[config.mk]
export PLATFORM = ihp-sg13g2
export DESIGN_NAME = csa_resolve_seq
export DESIGN_NICKNAME = d
export VERILOG_FILES = /design/src/rtl/csa_resolve_seq.sv
export SDC_FILE = /design/constraint.sdc
export NUM_CORES = 1
export LEC_CHECK = 0
export ABC_AREA = 1
export BUFFER_PORTS_ARGS = -buffer_cell sg13g2_buf_2
export CAP_MARGIN = 20
export CORE_UTILIZATION = 56
export CTS_CLUSTER_SIZE = 5
export DETAILED_ROUTE_END_ITERATION = 12
export PLACE_DENSITY = 0.82
export SLEW_MARGIN = 20
export SYNTH_ARGS = -nofsm -noshare
export SYNTH_HDL_FRONTEND = slang
export SYNTH_SLANG_ARGS = --single-unit
[constraint.sdc]
create_clock -name clk -period 4.2 [get_ports clk]
set_input_delay 0.21 -clock clk [delete_from_list [all_inputs] [get_ports clk]]
set_output_delay 0.21 -clock clk [all_outputs]
set_load 0.03 [all_outputs]
[src/rtl/csa_resolve_seq.sv]
// rtl/csa_resolve_seq.sv - multi-cycle carry-save resolver with leading-zero count
// Adds one sum/carry pair chunk by chunk, LSB first, then registers the LZC of the result.
module csa_resolve_seq #(
  parameter int SIG_WIDTH = 23,
  parameter int CHUNK     = 16,
  parameter int LZW       = 6,
  localparam int W        = 2 * (SIG_WIDTH + 1) + 5
) (
  input  logic           clk,
  input  logic           rst,
  input  logic           in_valid,
  output logic           in_ready,
  input  logic [W-1:0]   in_sum,
  input  logic [W-1:0]   in_carry,
  output logic           out_valid,
  input  logic           out_ready,
  output logic [W-1:0]   res,
  output logic [LZW-1:0] lzc,
  output logic           zero,
  output logic           ovf
);

  localparam int N         = (W + CHUNK - 1) / CHUNK;
  localparam int NW        = N * CHUNK;
  localparam int LAST_BITS = W - (N - 1) * CHUNK;
  localparam int IW        = (N > 1) ? $clog2(N) : 1;

  typedef enum logic [1:0] {S_IDLE, S_ADD, S_LZC, S_DONE} state_t;

  state_t          state_q, state_d;
  logic [NW-1:0]   op_a_q, op_a_d, op_b_q, op_b_d;
  logic [IW-1:0]   idx_q, idx_d;
  logic            cin_q, cin_d;
  logic [W-1:0]    res_q, res_d;
  logic [LZW-1:0]  lzc_q, lzc_d;
  logic            zero_q, zero_d;
  logic            ovf_q, ovf_d;

  logic            accept;
  logic            last_chunk;
  int              base;
  logic [CHUNK:0]  chunk_sum;
  logic [NW-1:0]   res_ext;
  logic [LZW-1:0]  lzc_calc;

  assign accept     = in_valid && (state_q == S_IDLE);
  assign last_chunk = (idx_q == IW'(N - 1));
  assign base       = int'(idx_q) * CHUNK;

  always_ff @(posedge clk or posedge rst) begin
    if (rst) state_q <= S_IDLE;
    else     state_q <= state_d;
  end

  always_comb begin
    state_d = state_q;
    case (state_q)
      S_IDLE:  if (in_valid)   state_d = S_ADD;
      S_ADD:   if (last_chunk) state_d = S_LZC;
      S_LZC:                   state_d = S_DONE;
      S_DONE:  if (out_ready)  state_d = S_IDLE;
      default:                 state_d = S_IDLE;
    endcase
  end

  always_comb begin
    in_ready  = (state_q == S_IDLE);
    out_valid = (state_q == S_DONE);
  end

  // Operands are zero-extended so the partial top chunk leaves its carry
  // at bit LAST_BITS of chunk_sum, which is exactly the W-bit carry out.
  always_comb begin
    chunk_sum = {1'b0, op_a_q[base +: CHUNK]} + {1'b0, op_b_q[base +: CHUNK]}
              + {{CHUNK{1'b0}}, cin_q};
    res_ext          = '0;
    res_ext[W-1:0]   = res_q;
    res_ext[base +: CHUNK] = chunk_sum[CHUNK-1:0];
    lzc_calc = LZW'(W);
    for (int i = 0; i < W; i++) begin
      if (res_q[i]) lzc_calc = LZW'(W - 1 - i);
    end
  end

  always_comb begin
    op_a_d = op_a_q;
    op_b_d = op_b_q;
    idx_d  = idx_q;
    cin_d  = cin_q;
    res_d  = res_q;
    lzc_d  = lzc_q;
    zero_d = zero_q;
    ovf_d  = ovf_q;
    case (state_q)
      S_IDLE: if (accept) begin
        op_a_d         = '0;
        op_b_d         = '0;
        op_a_d[W-1:0]  = in_sum;
        op_b_d[W-1:0]  = in_carry;
        idx_d          = '0;
        cin_d          = 1'b0;
      end
      S_ADD: begin
        res_d = res_ext[W-1:0];
        idx_d = idx_q + IW'(1);
        if (last_chunk) ovf_d = chunk_sum[LAST_BITS];
        else            cin_d = chunk_sum[CHUNK];
      end
      S_LZC: begin
        lzc_d  = lzc_calc;
        zero_d = (res_q == '0);
      end
      default: ;
    endcase
  end

  always_ff @(posedge clk or posedge rst) begin
    if (rst) begin
      op_a_q <= '0;
      op_b_q <= '0;
      idx_q  <= '0;
      cin_q  <= 1'b0;
      res_q  <= '0;
      lzc_q  <= '0;
      zero_q <= 1'b0;
      ovf_q  <= 1'b0;
    end else begin
      op_a_q <= op_a_d;
      op_b_q <= op_b_d;
      idx_q  <= idx_d;
      cin_q  <= cin_d;
      res_q  <= res_d;
      lzc_q  <= lzc_d;
      zero_q <= zero_d;
      ovf_q  <= ovf_d;
    end
  end

  assign res  = res_q;
  assign lzc  = lzc_q;
  assign zero = zero_q;
  assign ovf  = ovf_q;

endmodule

; Word-level counts from Yosys, hierarchy flattened
; Index checks and enable logic that the tools add are counted.
[op_classes]
add_sub_neg = 4
eq_ne = 9
shift = 4
mux = 63
n_reduce_logical = 9
[op_table]
columns = cell, n
row1 = $mux W6, 52
row2 = $shiftx A64 B7 Y16, 2
row3 = $bwmux W64, 1
row4 = $shift A16 B33 Y64 const A, 1
row5 = $shiftx A16 B33 Y64, 1
row6 = $logic_not A53 Y1, 1
row7 = $neg A6 Y33, 1
row8 = $add A16 B16 Y17, 1
row9 = $add A17 B1 Y17, 1
row10 = $mux W2, 4
row11 = $pmux W2 S4, 1
row12 = $eq A2 B2 Y1 const B, 3
row13 = $ne A2 B2 Y1 const B, 3
row14 = $reduce_and A2 Y1, 3
row15 = $reduce_and A3 Y1, 2
row16 = $ne A2 B1 Y1 const B, 2
row17 = $pmux W2 S2, 1
row18 = $mux W1, 3
row19 = $add A2 B1 Y2 const B, 1
row20 = $eq A2 B1 Y1 const B, 1
row21 = $logic_not A2 Y1, 1
row22 = $pmux W1 S2, 1
row23 = $reduce_bool A2 Y1, 1
row24 = $logic_and A1 B1 Y1, 1
[word_totals]
ff_bits = 172
in_bits = 110
out_inout_bits = 63

; Logic depth before layout (Yosys ltp)
; Gate-level depths: netlist of the first run.
[logic_depth]
depth_word = 53
mapped_depth = 42
mapped_depth_nobuf = 42

; Worst setup path after synthesis of the first run
; OpenSTA, ideal clock, no wires.
[synth_timing]
kind = register -> register
start = register idx_q[1]
end = register res_q[14] (netlist: res[14])
setup_time_ns = 0.127
arrival_time_ns = 2.204
t_required_ns = 4.073
setup_slack_ns = 1.868
path_stages_with_launch = 29
n_path_buf = 1
period_less_slack_ns = 2.332
cell_sequence = dfrbpq_1 -> inv_1 -> nand2_2 -> buf_8 -> nor2_2 -> nor4_2 -> xor2_1 -> nor2_1 -> o21ai_1 -> nand2b_2 -> nand2_2 -> nand2_2 -> nand2_2 -> nand2_2 -> nand2_2 -> nand2_2 -> nand2_2 -> nand3_1 -> nand3_1 -> nand3_1 -> nand3_1 -> nand3_1 -> nand3_1 -> nand2_2 -> nand2_2 -> nand2b_2 -> o21ai_1 -> xnor2_1 -> a21oi_1
[synth_between]
elab_chain_cells = 5
word_cells_on_any_way = 8
classes_between = add/sub (3) / shift (4) / mux (1)
[synth_rtl]
columns = item, line
row1 = start: declaration, 32  ; logic [IW-1:0] idx_q, idx_d;
row2 = start signal: assignment, 130  ; idx_q <= idx_d;
row3 = $shiftx A64 B7 Y16, 74  ; chunk_sum = {1'b0, op_a_q[base +: CHUNK]} + {1'b0, op_b_q[base +: CHUNK]}
row4 = $add A16 B16 Y17, 74
row5 = $add A17 B1 Y17, 75  ; + {{CHUNK{1'b0}}, cin_q};
row6 = $shiftx A16 B33 Y64, 78  ; res_ext[base +: CHUNK] = chunk_sum[CHUNK-1:0];
row7 = $bwmux W64 *, 78
row8 = end signal: assignment, 132  ; res_q <= res_d;
row9 = end: declaration, 34  ; logic [W-1:0] res_q, res_d;
; Mark *: on every way between the ends. The rest lies on a longest branch, timed or not.
; A chain may end at the register's enable or synchronous reset.

; Worst setup path after layout of the first run
[layout_timing]
start = register idx_q[0]
end = register res_q[30] (netlist: res[30])
; Same word-level chain as after synthesis.

==> out/results.txt, run 1 <==
Status - finished, violations left
Violated checks - max-fanout violations
Nets - 1269
GRT Total Usage - 10.7%
Post-CTS Setup Bufs - 0
First-pass GRT wire length - 49000 µm
Hold Path Class - primary input to flop
Die area - 0.0400 mm²
Site Rows - 43
I/O pin count - 173
Number of synthesized register bits - 172
Crit. End Element - flop
Largest net degree at the start of global routing - 17
Initial core utilization - 57.1%
H-tree depth - 5
Clk sinks - 172
Max-fanout violation count - 1
DIE WIDTH - 200 µm
Yosys warns - 1
Mapped cell area - 0.0153 mm²
Initial antenna violation count - 0
Critical path launch point type - flop
Final setup margin - 1.43 ns
Placed insts - 1098
Crit Path Max Fanout - 7
Placeable Area - 0.0268 mm²
N_diodes - 0
PwrDens - 439 mW/mm²
Yosys cell types - 30
Clock latency at the later pin of the worst-skew pair - 0.37 ns
Slew HR - 86.9%
Peak VDD IR - 4990 µV
Vias in the first global route - 7139
Critical Path AT - 3.02 ns
Slew @ Worst Pin - 0.329 ns
Clock slew seen by the registers of the worst setup and hold paths - 0.03 ns
Fin cells - 1169
Remaining Overflow, GRT - 0
Crit path buffers/inverters - 2
Dpl ws - 1.46 ns
Period Utilization, post-route - 66.0%
Layout cell share with drive strength beyond 1 - 20.8%
CP dominant cell by count - nand2_2
Post-Synthesis Cells - 887
Vias per inst - 5.91
Chip Height - 200 µm
DR DRC count - 0
Most frequent cells in the layout - dfrbpq_1, buf_2, nor2_1, nand2_1, inv_1
Fin. max-slew vios - 0
GPL Wtd Cong - 0.553
Via Count - 6903
Initial DRC Count - 329
Syn_area_per_cell - 17.2 µm²
CP required - 4.44 ns
DP Wirelength - 25100 µm
DR pass1 iterations - 4
Sequential area share after synthesis - 55.2%
Clock Skew - 0.00623 ns
Critical Path Max Stage Delay - 0.26 ns
Hold Vio Cnt, Final - 0
MaxCap Viol Count - 0
Wirelength per Cell - 27.6 µm
Critical-path top delay cell - dfrbpq_1
Critical path class - flop to flop
Setup_tns - 0 ns
Clk root buf - buf_8
Post-Route WL - 32300 µm
RSZ-0062 raised after global routing - false
Max frequency - 361 MHz
Final Setup Violations - 0
Synth Net Count - 997
Maximum buffer depth of the clock tree - 3
# Taps - 0
Top delay family on crit path - simple AND/OR/NAND/NOR gates
Syn-to-layout area delta - 23.2%
Power Total - 0.00826 W
Min Tclk post-route - 2.77 ns
Port Buffers - 172
P_leak - 643 nW
Final antenna-violating net count - 0
CTS tree - built
Cts bufs inserted - 49
worst paths after layout:
check	start	end	slack [ns]	depth (start not counted)
worst max-delay path	idx_q[0]$_DFFE_PP0P_	res[30]$_DFFE_PP0P_	1.43	28
min in group asynchronous	rst	res[50]$_DFFE_PP0P_	0.18	2
max in group asynchronous	rst	op_a_q[44]$_DFFE_PP0P_	2.77	7
worst min-delay path	in_sum[30]	op_a_q[30]$_DFFE_PP0P_	0.02	3
worst max register to register	idx_q[0]$_DFFE_PP0P_	res[30]$_DFFE_PP0P_	1.43	28
worst min register to register	op_a_q[27]$_DFFE_PP0P_	op_a_q[27]$_DFFE_PP0P_	0.29	2
worst reg2reg max path, delay by kind of cell (launching register included):
kind | cells | stage delay, ns
AND/OR/NAND/NOR | 20 | 1.47
XOR/XNOR | 2 | 0.29
AO/OA/AOI/OAI | 4 | 0.42
buffers and inverters | 2 | 0.23
flip-flops | 1 | 0.26
power by group:
part	internal [W]	switching (W)
clock	0.00114	0.000533
combinational	0.00111	0.00175
sequential	0.00332	0.000416
cells in the mapped netlist:
cell type,number,area share (%)
mux2_1,88,10
nand3_1,23,1.4
xor2_1,14,1.3
nand2b_2,2,0.19
nand4_1,14,1.0
nor2_1,127,6.0
inv_4,2,0.14
nor4_2,1,0.14
dfrbpq_1,172,55
inv_1,94,3.4
o21ai_1,15,0.89
xnor2_1,7,0.67
buf_1,31,1.5
and2_1,1,0.059
a22oi_1,5,0.36
a21oi_1,87,5.2
nand3b_1,3,0.25
nand2_1,117,5.6
a21o_1,1,0.083
a221oi_1,25,2.4
nor2b_1,13,0.77
nor3_1,12,0.71
inv_2,1,0.048
nand2_2,14,1.0
nand2b_1,4,0.24
nor4_1,8,0.57
nor2_2,2,0.14
buf_8,2,0.31
buf_2,1,0.059
or2_1,1,0.059
layout make-up:
type	instances	area, µm²
Clock buffer	49	1500
Clock inverter	12	65.3
Fill cell	1195	7950
Inverter	97	541
Multi-Input combinational cell	584	6020
Sequential cell	172	8430
Timing Repair Buffer	255	2250
routing by layer:
metal	GRT usage [%]	vias to the layer above	wire length, µm
Metal1	-	3655	-
Metal4	0.221	0	721
Metal5	0	-	0
Metal3	17.9	115	15100
Metal2	25.3	3133	16500
repair_timing:
action,4_1_cts,5_1_grt
hold endpoints to repair,3,8
resized for setup,0,0
hold buffers,2,8
flip-flops by register name (all words and copies together), names as in the netlist:
register / flops
op_a_q: 53
res: 53
state_q: 2
idx_q: 2
zero: 1
cin_q: 1
lzc: 6
op_b_q: 53
ovf: 1
stage by stage:
| stage | area, µm² | util (%) | hold WS, ns |
|---|---|---|---|
| 2_1_floorplan | 15300 | - | 0.266 |
| 3_3_place_gp | 17100 | 63.8 | 0.280 |
| 3_5_place_dp | 17100 | 63.8 | 0.283 |
| 4_1_cts | 18700 | 69.8 | 0.000599 |
| 5_1_grt | 18800 | 70.3 | 0.000422 |
| 6_report | 18800 | 70.3 | 0.0208 |
kinds of logic (layout without fill, tap and decap cells):
logic type	Yosys count	in the layout	synth area share (%)
compound gates	133	133	8.88
buf+inv	131	413	5.38
mux	88	88	10.5
flops	172	172	55.2
xor+xnor	21	21	2.00
simple gates	342	342	18.1
Note: power is estimated with default switching activity, not from simulation.
==> inputs of run 2 (changes only) <==
clock period = 2.9 ns   (was 4.2 ns; I/O delays follow)
==> run 2 against run 1 <==
Non-clock buffer count rose by 113. Sequential cell count did not move. Via count rose by 21%. Wire length rose by 28%. Total power rose by 51%. Critical path depth rose by 3. The run still ends with max-fanout violations unresolved. Sequential power rose by 46%. Die area did not move.
==> out/results.txt, run 2 (synthesis results as in run 1) <==
P_leak - 604 nW
Cts bufs inserted - 49
Wirelength per Cell - 32.3 µm
GRT Total Usage - 13.5%
Slew @ Worst Pin - 0.336 ns
DR DRC count - 0
Hold Path Class - primary input to asynchronous set/reset pin
Violated checks - max-fanout violations
Most frequent cells in the layout - buf_2, dfrbpq_1, nor2_1, nand2_1, dlygate4sd3_1
Min Tclk post-route - 2.75 ns
Chip Height - 200 µm
Combinational Power Share - 36.4%
Initial core utilization - 57.1%
Max-fanout violation count - 1
First-pass GRT wire length - 61000 µm
Final setup margin - 0.147 ns
Peak VDD IR - 14600 µV
Post-layout util - 76.8%
MaxCap Viol Count - 0
Die area - 0.0400 mm²
CP dominant cell by count - nand2_2
GPL Wtd Cong - 0.547
Nets - 1382
Initial DRC Count - 670
Site Rows - 43
Layout cell share with drive strength beyond 1 - 19.7%
Sequential share of power - 43.7%
H-tree depth - 5
Critical path class - flop to flop
Largest net degree at the start of global routing - 17
Fin. max-slew vios - 0
Crit. End Element - flop
PwrDens - 609 mW/mm²
Placeable Area - 0.0268 mm²
Post-Route WL - 41400 µm
Clk root buf - buf_8
Critical-path top delay cell - dfrbpq_2
Final antenna-violating net count - 0
Power share of the clock group - 19.9%
CP required - 3.15 ns
Max frequency - 363 MHz
Critical Path Max Stage Delay - 0.23 ns
Crit Path Max Fanout - 7
DR pass1 iterations - 5
Syn-to-layout area delta - 34.6%
Remaining Overflow, GRT - 0
# fillers - 910
Slew HR - 86.6%
Final Setup Violations - 0
Sw Pwr - 0.00430 W
Crit path buffers/inverters - 2
Top delay family on crit path - simple AND/OR/NAND/NOR gates
I/O pin count - 173
Reg2reg path depth - 31
Port Buffers - 172
Clock slew seen by the registers of the worst setup and hold paths - 0.03 ns
Dpl ws - 0.138 ns
Internal power - 0.00821 W
Clock latency at the later pin of the worst-skew pair - 0.38 ns
Maximum buffer depth of the clock tree - 3
Critical Path AT - 3.00 ns
DIE WIDTH - 200 µm
CTS tree - built
Status - finished, violations left
N_diodes - 0
Vias per inst - 6.50
Commonest non-fill, non-tap cell in the layout - buf_2
Clk sinks - 172
Hold Vio Cnt, Final - 0
Via Count - 8337
Levels on crit path - 31
DP Wirelength - 25200 µm
Vias in the first global route - 8222
Switching share of power - 34.4%
Period Utilization, post-route - 94.9%
Critical path launch point type - flop
Clock Skew - 0.00926 ns
# Taps - 0
Initial antenna violation count - 0
[run 2: cell count changes in the layout (fill, tap and decap cells not counted)]
cell           before  now
buf_1              73   83
buf_2             172  176
buf_4               0    1
dfrbpq_1          172  170
dfrbpq_2            0    2
dlygate4sd3_1      10  108
inv_1             106  104
inv_2               1    3
nand2_1           117  116
nand2_2            14   15
[run 2: final cells by class]
class                           instances  area, µm²  area share [%]
Timing Repair Buffer                  368       3980            19.4
Inverter                               97        544            2.65
Multi-Input combinational cell        584       6020            29.3
Clock buffer                           49       1500            7.32
Clock inverter                         12       65.3           0.318
Sequential cell                       172       8430            41.0
[run 2: routing by layer]
metal	vias to the layer above	wire length (µm)	track usage (%)
Metal5	-	38	0.0177
Metal4	13	3080	1.40
Metal3	457	18000	20.6
Metal2	3988	20200	33.5
Metal1	3879	-	-
[run 2: what timing repair did]
action | CTS | global route
resized for setup | 0 | 6
hold buffers | 108 | 0
hold endpoints to repair | 108 | 0
setup endpoints to repair | 0 | 16
setup buffers | 0 | 13
[run 2: path summary, 6_finish.rpt]
path	end	slack, ns	start
setup / recovery	res[31]$_DFFE_PP0P_	0.15	idx_q[0]$_DFFE_PP0P_
hold / removal	lzc[1]$_DFFE_PP0P_	0.04	rst
setup reg to reg	res[31]$_DFFE_PP0P_	0.15	idx_q[0]$_DFFE_PP0P_
hold reg to reg	lzc[1]$_DFFE_PP0P_	0.29	lzc[1]$_DFFE_PP0P_
max in group asynchronous	op_b_q[31]$_DFFE_PP0P_	1.79	rst
min in group clk	lzc[1]$_DFFE_PP0P_	0.29	lzc[1]$_DFFE_PP0P_
[run 2: metrics by stage]
step	area [µm²]	total power [W]	TNS (ns)	hold slack (ns)	instances
final	20500	0.0125	0	0.0442	1282
after global placement	17100	0.00940	0	0.279	1100
after CTS	20400	0.0121	0	0.0344	1269
after global routing	20500	0.0131	-0.625	0.0368	1282
after floorplan	15300	0.00819	0	0.227	887
after detailed placement	17100	0.00952	0	0.283	1100
[run 2: power groups by stage]
| stage | combinational [W] | sequential (W) | clock (W) |
|---|---|---|---|
| floorplan | 0.00264 | 0.00555 | 0 |
| global placement | 0.00400 | 0.00541 | 0 |
| detailed placement | 0.00410 | 0.00542 | 0 |
| CTS | 0.00423 | 0.00541 | 0.00244 |
| global route | 0.00494 | 0.00555 | 0.00259 |
| finish | 0.00455 | 0.00547 | 0.00248 |
